File: src/rtl/host_cmd_pkg.sv
// Shared constants, parser state encoding and payload-length helper for the host command receiver.
package host_cmd_pkg;

  localparam logic [7:0] SyncByte   = 8'hA5;
  localparam logic [7:0] AckByte    = 8'h06;
  localparam logic [7:0] NakByte    = 8'h15;

  localparam logic [7:0] OpSetKey   = 8'h01;
  localparam logic [7:0] OpSetPt    = 8'h02;
  localparam logic [7:0] OpSetDelay = 8'h03;
  localparam logic [7:0] OpStart    = 8'h04;

  typedef enum logic [2:0] {
    StIdle,
    StCmd,
    StPayload,
    StCheck,
    StCommit,
    StResp
  } state_e;

  function automatic logic op_known(input logic [7:0] op);
    return op inside {OpSetKey, OpSetPt, OpSetDelay, OpStart};
  endfunction

  function automatic int unsigned payload_len(input logic [7:0]  op,
                                              input int unsigned key_size,
                                              input int unsigned block_size);
    case (op)
      OpSetKey:   return key_size / 8;
      OpSetPt:    return block_size / 8;
      OpSetDelay: return 1;
      default:    return 0;
    endcase
  endfunction

endpackage

File: src/rtl/host_cmd_rx_if.sv
// Byte-stream and response handshake between uart_rx / main FSM (master) and the receiver (slave).
interface host_cmd_rx_if;
  logic       rx_valid;
  logic [7:0] rx_byte;
  logic       resp_valid;
  logic [7:0] resp_byte;
  logic       resp_ready;

  modport master (
    output rx_valid, rx_byte, resp_ready,
    input  resp_valid, resp_byte
  );

  modport slave (
    input  rx_valid, rx_byte, resp_ready,
    output resp_valid, resp_byte
  );
endinterface

File: src/rtl/host_cmd_timeout.sv
// Inter-byte gap counter: counts while enabled, clears on each byte, flags TIMEOUT_CYCLES-1.
module host_cmd_timeout #(
  parameter int unsigned TIMEOUT_CYCLES = 1 << 20
) (
  input  logic clk_i,
  input  logic rst_ni,
  input  logic en_i,
  input  logic clr_i,
  output logic tc_o
);
  localparam int unsigned CntW = (TIMEOUT_CYCLES > 1) ? $clog2(TIMEOUT_CYCLES) : 1;

  logic [CntW-1:0] cnt_q, cnt_d;

  assign tc_o = en_i && (cnt_q == CntW'(TIMEOUT_CYCLES - 1));

  always_comb begin
    cnt_d = cnt_q + CntW'(1);
    if (!en_i || clr_i || tc_o) cnt_d = '0;
  end

  always_ff @(posedge clk_i) begin
    if (!rst_ni) cnt_q <= '0;
    else         cnt_q <= cnt_d;
  end
endmodule

File: src/rtl/host_cmd_rx.sv
// Host command receiver: parses A5-framed commands, commits key/pt/delay/start and answers ACK/NAK.
// Define HOST_CMD_CHECKSUM_EN to require a trailing XOR (CHK) byte on every known frame.
module host_cmd_rx
  import host_cmd_pkg::*;
#(
  parameter int unsigned KEY_SIZE       = 64,
  parameter int unsigned BLOCK_SIZE     = 32,
  parameter int unsigned TIMEOUT_CYCLES = 1 << 20,
  parameter int unsigned DELAY_RESET    = 15
) (
  input  logic                  clk,
  input  logic                  c10_resetn,
  host_cmd_rx_if.slave          bus,
  input  logic                  core_busy,
  output logic [KEY_SIZE-1:0]   key,
  output logic [BLOCK_SIZE-1:0] pt,
  output logic [7:0]            delay,
  output logic                  key_load,
  output logic                  pt_load,
  output logic                  delay_load,
  output logic                  start,
  output logic                  err_timeout,
  output logic                  rx_drop
);
  localparam int unsigned ShW  = (KEY_SIZE > BLOCK_SIZE) ? KEY_SIZE : BLOCK_SIZE;
  localparam int unsigned CntW = $clog2(ShW / 8 + 1);

`ifdef HOST_CMD_CHECKSUM_EN
  localparam state_e StAfterPayload = StCheck;
  logic [7:0] xor_q;
`else
  localparam state_e StAfterPayload = StCommit;
`endif

  state_e                state_q;
  logic [7:0]            op_q;
  logic [CntW-1:0]       cnt_q;
  logic [CntW-1:0]       len;
  logic [ShW-1:0]        shadow_q;
  logic [KEY_SIZE-1:0]   key_q;
  logic [BLOCK_SIZE-1:0] pt_q;
  logic [7:0]            delay_q;
  logic                  key_load_q, pt_load_q, delay_load_q, start_q;
  logic                  err_timeout_q, rx_drop_q;
  logic                  resp_valid_q;
  logic [7:0]            resp_byte_q;
  logic                  in_frame, tmo;

  assign len      = CntW'(payload_len(bus.rx_byte, KEY_SIZE, BLOCK_SIZE));
  assign in_frame = (state_q == StCmd) || (state_q == StPayload) || (state_q == StCheck);

  host_cmd_timeout #(
    .TIMEOUT_CYCLES(TIMEOUT_CYCLES)
  ) u_timeout (
    .clk_i (clk),
    .rst_ni(c10_resetn),
    .en_i  (in_frame),
    .clr_i (bus.rx_valid),
    .tc_o  (tmo)
  );

  always_ff @(posedge clk) begin
    if (!c10_resetn) begin
      state_q       <= StIdle;
      op_q          <= '0;
      cnt_q         <= '0;
      shadow_q      <= '0;
      key_q         <= '0;
      pt_q          <= '0;
      delay_q       <= 8'(DELAY_RESET);
      key_load_q    <= 1'b0;
      pt_load_q     <= 1'b0;
      delay_load_q  <= 1'b0;
      start_q       <= 1'b0;
      err_timeout_q <= 1'b0;
      rx_drop_q     <= 1'b0;
      resp_valid_q  <= 1'b0;
      resp_byte_q   <= '0;
`ifdef HOST_CMD_CHECKSUM_EN
      xor_q         <= '0;
`endif
    end else begin
      key_load_q    <= 1'b0;
      pt_load_q     <= 1'b0;
      delay_load_q  <= 1'b0;
      start_q       <= 1'b0;
      err_timeout_q <= 1'b0;
      rx_drop_q     <= 1'b0;
      unique case (state_q)
        StIdle: if (bus.rx_valid && bus.rx_byte == SyncByte) state_q <= StCmd;
        StCmd, StPayload, StCheck: begin
          // A byte arriving on the terminal-count cycle is dropped with the frame.
          if (tmo) begin
            err_timeout_q <= 1'b1;
            shadow_q      <= '0;
            state_q       <= StIdle;
          end else if (bus.rx_valid) begin
            if (state_q == StCmd) begin
              if (op_known(bus.rx_byte)) begin
                op_q    <= bus.rx_byte;
                cnt_q   <= len;
                state_q <= (len == '0) ? StAfterPayload : StPayload;
`ifdef HOST_CMD_CHECKSUM_EN
                xor_q   <= bus.rx_byte;
`endif
              end else begin
                resp_byte_q  <= NakByte;
                resp_valid_q <= 1'b1;
                state_q      <= StResp;
              end
            end else if (state_q == StPayload) begin
              shadow_q <= {shadow_q[ShW-9:0], bus.rx_byte};
              cnt_q    <= cnt_q - CntW'(1);
              if (cnt_q == CntW'(1)) state_q <= StAfterPayload;
`ifdef HOST_CMD_CHECKSUM_EN
              xor_q    <= xor_q ^ bus.rx_byte;
`endif
            end else begin
`ifdef HOST_CMD_CHECKSUM_EN
              if (bus.rx_byte == xor_q) begin
                state_q <= StCommit;
              end else begin
                resp_byte_q  <= NakByte;
                resp_valid_q <= 1'b1;
                state_q      <= StResp;
              end
`else
              state_q <= StIdle;
`endif
            end
          end
        end
        StCommit: begin
          resp_byte_q  <= AckByte;
          resp_valid_q <= 1'b1;
          state_q      <= StResp;
          case (op_q)
            OpSetKey:   begin key_q   <= shadow_q[KEY_SIZE-1:0];   key_load_q   <= 1'b1; end
            OpSetPt:    begin pt_q    <= shadow_q[BLOCK_SIZE-1:0]; pt_load_q    <= 1'b1; end
            OpSetDelay: begin delay_q <= shadow_q[7:0];            delay_load_q <= 1'b1; end
            default: begin
              if (core_busy) resp_byte_q <= NakByte;
              else           start_q     <= 1'b1;
            end
          endcase
        end
        StResp: begin
          rx_drop_q <= bus.rx_valid;
          if (bus.resp_ready) begin
            resp_valid_q <= 1'b0;
            state_q      <= StIdle;
          end
        end
        default: state_q <= StIdle;
      endcase
    end
  end

  assign key            = key_q;
  assign pt             = pt_q;
  assign delay          = delay_q;
  assign key_load       = key_load_q;
  assign pt_load        = pt_load_q;
  assign delay_load     = delay_load_q;
  assign start          = start_q;
  assign err_timeout    = err_timeout_q;
  assign rx_drop        = rx_drop_q;
  assign bus.resp_valid = resp_valid_q;
  assign bus.resp_byte  = resp_byte_q;
endmodule
File: src/flat_wrapper.sv
// flat-port wrapper written by rule: the top's interface ports become plain ports
module host_cmd_rx_flat import host_cmd_pkg::*;
#(
  parameter int unsigned KEY_SIZE       = 64,
  parameter int unsigned BLOCK_SIZE     = 32,
  parameter int unsigned TIMEOUT_CYCLES = 1 << 20,
  parameter int unsigned DELAY_RESET    = 15
)
  (clk, c10_resetn, core_busy, key, pt, delay, key_load, pt_load, delay_load, start, err_timeout, rx_drop, bus_rx_valid, bus_rx_byte, bus_resp_ready, bus_resp_valid, bus_resp_byte);
  host_cmd_rx_if bus_i ();
  input  logic clk;
  input  logic c10_resetn;
  input  logic core_busy;
  output logic [KEY_SIZE-1:0] key;
  output logic [BLOCK_SIZE-1:0] pt;
  output logic [7:0] delay;
  output logic key_load;
  output logic pt_load;
  output logic delay_load;
  output logic start;
  output logic err_timeout;
  output logic rx_drop;
  input wire logic [$bits(bus_i.rx_valid)-1:0] bus_rx_valid;
  input wire logic [$bits(bus_i.rx_byte)-1:0] bus_rx_byte;
  input wire logic [$bits(bus_i.resp_ready)-1:0] bus_resp_ready;
  output wire logic [$bits(bus_i.resp_valid)-1:0] bus_resp_valid;
  output wire logic [$bits(bus_i.resp_byte)-1:0] bus_resp_byte;
  assign bus_i.rx_valid = bus_rx_valid;
  assign bus_i.rx_byte = bus_rx_byte;
  assign bus_i.resp_ready = bus_resp_ready;
  assign bus_resp_valid = bus_i.resp_valid;
  assign bus_resp_byte = bus_i.resp_byte;
  host_cmd_rx #(.KEY_SIZE(KEY_SIZE), .BLOCK_SIZE(BLOCK_SIZE), .TIMEOUT_CYCLES(TIMEOUT_CYCLES), .DELAY_RESET(DELAY_RESET)) u_core (.clk(clk), .c10_resetn(c10_resetn), .bus(bus_i), .core_busy(core_busy), .key(key), .pt(pt), .delay(delay), .key_load(key_load), .pt_load(pt_load), .delay_load(delay_load), .start(start), .err_timeout(err_timeout), .rx_drop(rx_drop));
endmodule
File: config.mk
export PLATFORM = asap7
export DESIGN_NAME = host_cmd_rx_flat
export DESIGN_NICKNAME = d
export VERILOG_FILES = /design/src/rtl/host_cmd_pkg.sv /design/src/rtl/host_cmd_rx_if.sv /design/src/rtl/host_cmd_timeout.sv /design/src/rtl/host_cmd_rx.sv /design/src/flat_wrapper.sv
export SDC_FILE = /design/constraint.sdc
export NUM_CORES = 1
export LEC_CHECK = 0
export BUFFER_PORTS_ARGS = -buffer_cell BUFx2_ASAP7_75t_R
export CORE_ASPECT_RATIO = 1.1
export CORE_MARGIN = 1.2
export CORE_UTILIZATION = 47
export CORNER = WC
export DETAILED_ROUTE_END_ITERATION = 10
export PLACE_DENSITY = 0.68
export SLEW_MARGIN = 15
export SYNTH_ARGS = -nofsm -noshare
export SYNTH_HDL_FRONTEND = slang
export SYNTH_SLANG_ARGS = --single-unit
File: constraint.sdc
# times in ps, capacitances in fF
create_clock -name clk -period 610 [get_ports clk]
set_clock_uncertainty 15 [all_clocks]
set_input_delay 61 -clock clk [delete_from_list [all_inputs] [get_ports clk]]
set_output_delay 61 -clock clk [all_outputs]
set_load 1 [all_outputs]
==> reports/results.tsv, run 1 <==
metric	value	unit
status	finished, final reports clean	
post-placement setup slack	64.0	ps
Worst-Margin Slew	251	ps
Setup Buffers After CTS	0	
count leader, synth	DFFHQNx1	
Final Setup Violations	0	
synth warn	1	
Core ar.	292	µm²
post-route setup slack	50.6	ps
CTS Buf Count	26	
Hold Path Origin	core_busy	
synth-to-layout area growth	2.69	%
Final Hold Viols	0	
Worst setup SP type	register	
vias per inst	6.84	
first-pass GRT wire length	3880	µm
DPL Wire Length	1600	µm
Worst Hold Depth	6	
Post-Synthesis Cells	1148	
IO Count	132	
Worst Reg-to-Reg Cells	6	
PortBufs	127	
relative slew slack	0.215	
setup_tns	0	ps
H-tree depth	1	
drt pass-1 iters	4	
share of the synthesized area in the top cell type	0.445	
Leak	2050	nW
Synth area leaders	DFFHQNx1, OA211x2, BUFx2, NAND2x1, INVx1	
Worst EP arrival	673	ps
DR DRC count	0	
total track usage	0.0740	
die area	386	µm²
final net count	1111	
antenna cell count	0	
grt ovf	0	
nature of the critical path endpoint	register	
Die Y	20.5	µm
number of global-route vias before repair	7676	
sequential area share after synthesis	0.445	
Distinct cells, synth	29	
largest net degree at the start of global routing	71	
R2R setup slack	51	ps
Crit Path Class	reg -> reg	
CTS Root Cell	BUFx4	
most instantiated cells after synthesis	DFFHQNx1, INVx1, BUFx2	
Starting Density	0.479	
critical path fanouts, max	40	
Worst Hold End	u_core.start	
worst r2r dst	u_core.shadow_q[55]	
1st-iter DRT viols	282	
fin area	143	µm²
Mapped Avg Cell Area	0.122	µm²
clk slew on worst S/H paths	23	ps
per-cell routed wire length	1.96	µm
CTS tree	built	
Max Transition Viols Final	0	
worst min-delay path class	in -> reg	
GPL Wtd Cong	0.534	
Worst Path Required	723	ps
Synth Flop Type	DFFHQNx1	
Rows	66	
via count	8525	
total placed instance area	136	µm²
maxcap violations	0	
Yosys reg bits	213	
Final period util	0.917	
DRT antenna net count	0	
Post-Route WL	2450	µm
Min Clock Period, post-route	559	ps
fraction of layout cells with a size suffix above 1	0.373	
Num Clock Sinks	213	
r2r startpoint	u_core.u_timeout.cnt_q[0]	
Clock Latency Late Sink	140	ps
area leader, netlist	DFFHQNx1	
VDD IR-drop max	1.88	mV
Synth async-reset ratio	0	
RSZ-0062 raised after global routing	false	
Bufs on Longest Clock Path	3	
power density over the cells	4490	nW/µm²
Mapped Area	140	µm²
Hold WS	12.3	ps
Die X	18.8	µm
f_max	1790	MHz
==> how the worst max path moves through the flow <==
stage	startpoint	end	slack, ps	cells after the start
2_1_floorplan	u_core.u_timeout.cnt_q[0]	u_core.state_q[0]	72	9
3_3_place_gp	u_core.u_timeout.cnt_q[0]	u_core.shadow_q[40]	70	6
3_5_place_dp	u_core.u_timeout.cnt_q[0]	u_core.shadow_q[52]	64	6
4_1_cts	u_core.u_timeout.cnt_q[0]	u_core.cnt_q[3]	54	7
5_1_grt	u_core.u_timeout.cnt_q[0]	u_core.shadow_q[55]	33	6
6_report	u_core.u_timeout.cnt_q[0]	u_core.shadow_q[55]	51	6
==> flip-flops by register name, summed over array words and instances (netlist names) <==
register,flops
u_core.pt_load,1
u_core.cnt_q,4
u_core.err_timeout,1
u_core.delay_load,1
u_core.u_timeout.cnt_q,20
u_core.rx_drop,1
u_core.shadow_q,64
u_core.bus.resp_byte,3
u_core.key_load,1
u_core.state_q,3
u_core.bus.resp_valid,1
u_core.key,64
u_core.pt,32
u_core.op_q,8
u_core.delay,8
u_core.start,1
==> worst max-delay path: stages, from the launching register on <==
cell      delay [ps]
DFFHQNx1         102
OR5x1             92
OR3x1             57
OR3x1             61
AND2x2            76
BUFx6f            63
OA211x2           71
==> logic make-up (layout without fill, tap and decap cells) <==
| group | count (synthesis) | after routing | synth area share |
|---|---|---|---|
| buf+inv | 442 | 406 | 0.198 |
| simple gates | 277 | 277 | 0.180 |
| other cells | 1 | 4 | 0.000313 |
| flops | 213 | 213 | 0.445 |
| xor+xnor | 3 | 3 | 0.00345 |
| compound gates | 212 | 212 | 0.174 |
==> area by class of cell <==
| class | instances | area [µm²] |
|---|---|---|
| Fill cell | 1457 | 148 |
| Sequential cell | 213 | 62.1 |
| Multi-Input combinational cell | 492 | 49.9 |
| Timing Repair Buffer | 166 | 12.5 |
| Inverter | 195 | 8.54 |
| Clock buffer | 45 | 6.30 |
| Tap cell | 132 | 3.85 |
| Tie cell | 4 | 0.175 |
==> placed cells by master (no fill, tap or decap), drive strengths merged, types with 2 or more instances in the layout <==
cell type	instances
OR4	9
AO32	2
AND3	24
NAND3	3
OR2	6
AND2	13
OR5	4
OAI21	7
XOR2	2
OR3	71
NAND2	127
OA21	5
BUF	211
AND5	3
OA211	175
AOI211	3
INV	195
DFFHQN	213
AND4	4
NOR2	12
TIELO	4
AO21	19
==> power breakdown <==
| group | internal (mW) | leakage, nW | total (mW) | switching, mW |
|---|---|---|---|---|
| Sequential | 0.334 | 537 | 0.338 | 0.00356 |
| Clock | 0.146 | 112 | 0.256 | 0.110 |
| Combinational | 0.0205 | 1400 | 0.0491 | 0.0271 |
| Total | 0.501 | 2050 | 0.643 | 0.141 |
==> through the flow <==
step                total power, mW  utilization  std cells
floorplan                     0.391            -       1151
global placement              0.396        0.465       1180
detailed placement            0.396        0.465       1180
CTS                           0.646        0.492       1247
global route                  0.660        0.492       1247
finish                        0.643        0.492       1247
==> layer usage <==
layer / wire (µm) / GRT usage
M2: 1040 / 0.183
M3: 1140 / 0.141
M4: 181 / 0.0176
M5: 87 / 0.0187
M6: 0 / 0
M7: 0 / 0
==> what timing repair did <==
action / CTS / global route
gates resized for setup: 0 / 0
hold endpoints to repair: 18 / 0
setup endpoints to repair: 0 / 0
hold buffers: 22 / 0
Power figures use the tool's default switching activity.
==> run 2, diff against run 1 <==
BUFFER_PORTS_ARGS = -buffer_cell BUFx3_ASAP7_75t_R   (was -buffer_cell BUFx2_ASAP7_75t_R)
==> run 2 against run 1 <==
Cell area rose by 1.8%. Sequential share of layout area fell by 0.75 points. Setup slack got worse by 9.1 ps. Non-clock buffer count rose by 8. Critical endpoint is now u_core.shadow_q[24]. Via count barely moved. Maximum frequency fell by 1.6%. Register-to-register slack got worse by 9 ps. Sequential power barely moved. Critical path depth did not move. Cell count rose by 0.56%. Global-route usage rose by 0.11 points. Combinational power rose by 4.5%. Largest cell class unchanged.
==> reports/results.tsv, run 2 (synthesized netlist as in run 1, its figures left out) <==
metric	value	unit	change
CTS tree	built		
synth-to-layout area growth	4.51	%	
Stages on worst setup path	6		unchanged
critical path fanouts, max	40		unchanged
VDD IR-drop max	2.01	mV	+7.4%
Die Y	20.5	µm	unchanged
Slowest-stage cell, CP	DFFHQNx1		
Placed Cells incl. Taps	1183		+0.25%
Leak	2200	nW	+7.3%
worst path cell trace	OR5x1 > OR3x1 > OR3x1 > AND2x2 > BUFx6f > OA211x2		
Core ar.	292	µm²	unchanged
power density over the cells	4400	nW/µm²	-1.8%
DPL Wire Length	1630	µm	+1.8%
DR DRC count	0		unchanged
Final Hold Viols	0		unchanged
Crit Path Class	reg -> reg		
fin area	146	µm²	+1.8%
Worst setup SP type	register		
GPL Wtd Cong	0.539		+0.84%
total track usage	0.0750		+0.00107
fraction of layout cells with a size suffix above 1	0.377		+0.00391
vias per inst	6.79		-0.64%
first-pass GRT wire length	3910	µm	+0.72%
status	finished, final reports clean		
worst min-delay path class	in -> reg		
Worst Path Required	721	ps	-2 ps
Starting Density	0.479		unchanged
Worst Hold Depth	4		-2
grt ovf	0		unchanged
total placed instance area	138	µm²	+1.7%
Post-Route WL	2460	µm	+0.29%
R2R setup slack	41	ps	-9 ps
die area	386	µm²	unchanged
CP bufs+invs	1		unchanged
M4 Wirelength	173	µm	-4.4%
f_max	1760	MHz	-1.6%
clk slew on worst S/H paths	23	ps	about the same
Worst path max stage delay	101	ps	about the same
Final period util	0.932		+0.0150
setup_tns	0	ps	unchanged
DRT antenna net count	0		unchanged
nature of the critical path endpoint	register		
final net count	1119		+0.72%
Layout Cells excl Fill	1254		+0.56%
most frequent cells in the layout	DFFHQNx1, INVx1, OA211x2, BUFx3, NAND2x1		
IO Count	132		unchanged
Final Setup Violations	0		unchanged
Worst Reg-to-Reg Cells	6		unchanged
Num Clock Sinks	213		unchanged
CTS Buf Count	26		unchanged
Worst-Margin Slew	252	ps	+0.821 ps
maxcap violations	0		unchanged
1st-iter DRT viols	260		-7.8%
PortBufs	127		unchanged
M3 routed WL	1160	µm	+1.2%
per-cell routed wire length	1.96	µm	-0.27%
relative slew slack	0.213		-0.00257
RSZ-0062 raised after global routing	false		
commonest non-fill, non-tap cell in the layout	DFFHQNx1		
H-tree depth	1		unchanged
Max Transition Viols Final	0		unchanged
largest net degree at the start of global routing	87		+23%
CTS Root Cell	BUFx4		
Worst EP arrival	680	ps	+7 ps
number of global-route vias before repair	7838		+2.1%
Setup Buffers After CTS	0		unchanged
Die X	18.8	µm	unchanged
M2 wire length	1040	µm	+0.39%
drt pass-1 iters	4		unchanged
Min Clock Period, post-route	569	ps	+9.14 ps
Bufs on Longest Clock Path	3		unchanged
Rows	66		unchanged
Clock Latency Late Sink	139	ps	about the same
uppermost routed layer	M5		
cell family with most CP delay	simple AND/OR/NAND/NOR gates		
critical path's most frequent cell	OR3x1		
antenna cell count	0		unchanged
via count	8518		-0.082%
fill count	1493		+2.5%
## run 2: cell count changes in the layout (fill, tap and decap cells not counted), sizes merged
cell,previous run,this run
BUF,211,217
INV,195,196
## run 2: layout make-up
type | count | area, µm² | share of cell area
Timing Repair Buffer | 174 | 15.2 | 0.104
Sequential cell | 213 | 62.1 | 0.426
Clock inverter | 1 | 0.0729 | 0.000499
Multi-Input combinational cell | 492 | 49.9 | 0.342
Clock buffer | 43 | 6.11 | 0.0419
Inverter | 195 | 8.54 | 0.0585
Tie cell | 4 | 0.175 | 0.00120
Tap cell | 132 | 3.85 | 0.0264
## run 2: metal layers
layer / up-vias / global-route usage
M7: - / 0
M6: 0 / 0
M5: 0 / 0.0189
M4: 100 / 0.0194
M3: 417 / 0.147
M2: 4533 / 0.179
M1: 3468 / -
## run 2: what timing repair did
item	CTS	global route
hold endpoints to repair	26	1
resized for setup	0	0
hold buffers	26	1
## run 2: final timing paths
check	to	startpoint
setup / recovery	u_core.shadow_q[24]	u_core.u_timeout.cnt_q[0]
hold / removal	u_core.cnt_q[0]	bus_rx_byte[0]
setup reg to reg	u_core.shadow_q[24]	u_core.u_timeout.cnt_q[0]
hold reg to reg	u_core.op_q[3]	u_core.op_q[3]
## run 2: power by group
group          internal (mW)  switching, mW  leakage, nW
registers              0.334        0.00359          537
clock network          0.143          0.109          111
logic                 0.0223         0.0275         1550
## run 2: metrics by stage
stage	hold WS [ps]	worst slack [ps]	utilization	power, mW
finish	12.5	41.4	0.501	0.643
global route	2.33	31.0	0.501	0.659
CTS	4.65	49.0	0.500	0.645
detailed placement	65.9	58.9	0.473	0.398
global placement	65.0	65.3	0.473	0.398
floorplan	56.6	72.3	-	0.391
## run 2: worst register-to-register path: stages, from the launching register on
cell and delay (ps):
DFFHQNx1 101, OR5x1 92, OR3x1 57, OR3x1 66
AND2x2 78, BUFx6f 64, OA211x2 84
==> run 3, diff against run 2 <==
SYNTH_HIERARCHICAL = 1   (was default)
SYNTH_MINIMUM_KEEP_SIZE = 0   (was default)
==> run 3 against run 2 <==
Area after synthesis rose by 1.5%. Global-route usage rose by 0.45 points. Maximum frequency fell by 1.7%. Total power fell by 0.91%. First-iteration DRC count rose by 5.0%. Cell area rose by 4.9%. Synthesized cell count fell by 2.7%. Largest power group unchanged.
==> reports/results.tsv, run 3 <==
metric	value	unit	change
status	finished, final reports clean		
clock power share	0.432		+0.039
R2R setup slack	32	ps	-10 ps
PortBufs	127		unchanged
Core ar.	293	µm²	+0.66%
largest net degree at the start of global routing	140		+61%
power density over the cells	4160	nW/µm²	-5.6%
RSZ-0062 raised after global routing	false		
CTS Buf Count	26		unchanged
Placed Cells incl. Taps	1217		+2.9%
fin area	153	µm²	+4.9%
DPL Wire Length	1790	µm	+9.6%
nature of the critical path endpoint	register		
DRT antenna net count	0		unchanged
commonest non-fill, non-tap cell in the layout	DFFHQNx1		
die area	391	µm²	+1.3%
first-pass GRT wire length	4210	µm	+7.8%
Worst Reg-to-Reg Cells	10		+4
most frequent cells in the layout	DFFHQNx1, INVx1, BUFx3, OA211x2, AO21x1		
synth warn	34		+33
Worst Hold Depth	3		-1
share of the synthesized area in the top cell type	0.438		-0.00641
net switching power	0.133	mW	-5.2%
count leader, synth	DFFHQNx1		
H-tree depth	1		unchanged
total track usage	0.0796		+0.00453
Worst path max stage delay	99	ps	-3 ps
Setup Buffers After CTS	0		unchanged
Crit Path Class	reg -> reg		
Worst EP arrival	697	ps	+18 ps
CP bufs+invs	3		+2
IO Count	132		unchanged
Mapped Area	142	µm²	+1.5%
Comb power frac	0.052		-0.028
area leader, netlist	DFFHQNx1		
worst path cell trace	OR4x2 > OR3x1 > OR3x1 > INVx2 > AO21x1 > AND3x1 > BUFx6f > NOR2x1 > OA21x2 > BUFx2		
switching share of total power	0.209		-0.00936
Final period util	0.948		+0.0161
GPL Wtd Cong	0.579		+7.3%
r2r startpoint	u_core/u_timeout/cnt_q[7]		
sequential area share after synthesis	0.438		-0.00641
sequential power share	0.516		-0.011
critical path's most frequent cell	OR3x1		
Distinct cells, synth	39		+34%
Starting Density	0.483		+0.00381
per-cell routed wire length	2.05	µm	+4.8%
Yosys reg bits	213		unchanged
grt ovf	0		unchanged
worst min-delay path class	in -> reg		
DR DRC count	0		unchanged
Rows	66		unchanged
CTS Root Cell	BUFx4		
total placed instance area	143	µm²	+4.0%
Num Clock Sinks	213		unchanged
Worst Hold End	u_core/op_q[2]		
Max Transition Viols Final	0		unchanged
VDD IR-drop max	2.34	mV	+16%
CTS tree	built		
cell family with most CP delay	simple AND/OR/NAND/NOR gates		
Synth Flop Type	DFFHQNx1		
1st-iter DRT viols	273		+5.0%
Final Hold Viols	0		unchanged
setup_tns	0	ps	unchanged
number of global-route vias before repair	8510		+8.6%
Slowest-stage cell, CP	DFFHQNx1		
maxcap violations	0		unchanged
Post-Route WL	2660	µm	+8.5%
Post-Synthesis Cells	1117		-2.7%
fraction of layout cells with a size suffix above 1	0.387		+0.00979
via count	8892		+4.4%
fill count	1555		+4.2%
synth-to-layout area growth	8.08	%	
Synth area leaders	DFFHQNx1, OA211x2, BUFx3, INVx1, OAI22x1		
final core utilization	0.522		+0.0212
vias per inst	6.85		+0.85%
Die X	19.0	µm	+0.63%
Worst-Margin Slew	207	ps	-44.8 ps
Min Clock Period, post-route	578	ps	+9.80 ps
Power Total	0.637	mW	-0.91%
drt pass-1 iters	4		unchanged
Hold Path Origin	c10_resetn		
Leak	2370	nW	+7.6%
relative slew slack	0.353		+0.140
Final Setup Violations	0		unchanged
Worst Path Required	729	ps	+8 ps
critical path fanouts, max	39		-2.5%
Mapped Avg Cell Area	0.127	µm²	+4.3%
worst r2r dst	u_core/shadow_q[5]		
antenna cell count	0		unchanged
Die Y	20.6	µm	+0.63%
most instantiated cells after synthesis	DFFHQNx1, INVx1, OA211x2		
f_max	1730	MHz	-1.7%
final net count	1159		+3.6%
Clock Latency Late Sink	140	ps	+2 ps
Layout Cells excl Fill	1298		+3.5%
clk slew on worst S/H paths	24	ps	about the same
Worst setup SP type	register		
Bufs on Longest Clock Path	3		unchanged
Int Pwr	0.501	mW	+0.24%
Synth async-reset ratio	0		unchanged
run 3: area by class of cell:
type | count | area [µm²] | share of cell area
sequential | 213 | 62.1 | 0.406
multi-input combinational | 511 | 54.4 | 0.355
timing repair buffer | 184 | 16.6 | 0.108
clock buffer | 47 | 6.84 | 0.0447
tie | 4 | 0.175 | 0.00114
tap | 132 | 3.85 | 0.0251
clock inverter | 1 | 0.102 | 0.000666
inverter | 206 | 9.05 | 0.0591
run 3: cells by family after synthesis:
family / after synthesis / share of synthesized area
buffers and inverters: 392 / 0.179
xor gates and xnor gates: 1 / 0.00113
and+or+nand+nor: 233 / 0.153
other: 1 / 0.000309
AOI/OAI and AO/OA: 277 / 0.228
DFF: 213 / 0.438
run 3: metrics by stage:
stage | setup WS (ps) | hold WS [ps]
2_1_floorplan | -1.59 | 48.9
3_3_place_gp | 57.9 | 64.4
3_5_place_dp | 51.6 | 64.3
4_1_cts | 18.8 | 1.42
5_1_grt | 14.3 | 1.01
6_report | 31.6 | 7.13
run 3: worst max path at each step:
stage / start / endpoint / slack (ps) / cells after the start
global placement: u_core/u_timeout/cnt_q[7] / u_core/shadow_q[51] / 58 / 9
floorplan: u_core/u_timeout/cnt_q[0] / u_core/cnt_q[3] / -2 / 13
CTS: u_core/u_timeout/cnt_q[7] / u_core/shadow_q[7] / 19 / 10
global route: u_core/u_timeout/cnt_q[7] / u_core/shadow_q[44] / 14 / 9
detailed placement: u_core/u_timeout/cnt_q[7] / u_core/shadow_q[7] / 52 / 9
finish: u_core/u_timeout/cnt_q[7] / u_core/shadow_q[5] / 32 / 10
run 3: power groups by stage:
stage,registers (mW),clock network (mW),logic (mW)
detailed placement,0.340,0,0.0291
floorplan,0.340,0,0.0266
CTS,0.329,0.278,0.0315
finish,0.329,0.275,0.0329
global route,0.329,0.290,0.0341
global placement,0.340,0,0.0291
run 3: worst register-to-register path, stage delays in order, from the launching register on:
cell	delay [ps]
DFFHQNx1	99
OR4x2	84
OR3x1	53
OR3x1	48
INVx2	24
AO21x1	28
AND3x1	46
BUFx6f	68
NOR2x1	40
OA21x2	41
BUFx2	28
run 3: repair_timing:
item                                   CTS  global route
hold buffers                            30             1
setup endpoints to repair                0             1
resized for setup                        0             1
endpoints found under the hold margin   25             2
run 3: metal layers:
| layer | GRT usage | wire, µm | vias up |
|---|---|---|---|
| M1 | - | - | 3606 |
| M2 | 0.176 | 1050 | 4775 |
| M3 | 0.168 | 1350 | 402 |
| M4 | 0.0190 | 168 | 109 |
| M5 | 0.0215 | 96 | 0 |
| M6 | 0 | 0 | 0 |
| M7 | 0 | 0 | - |
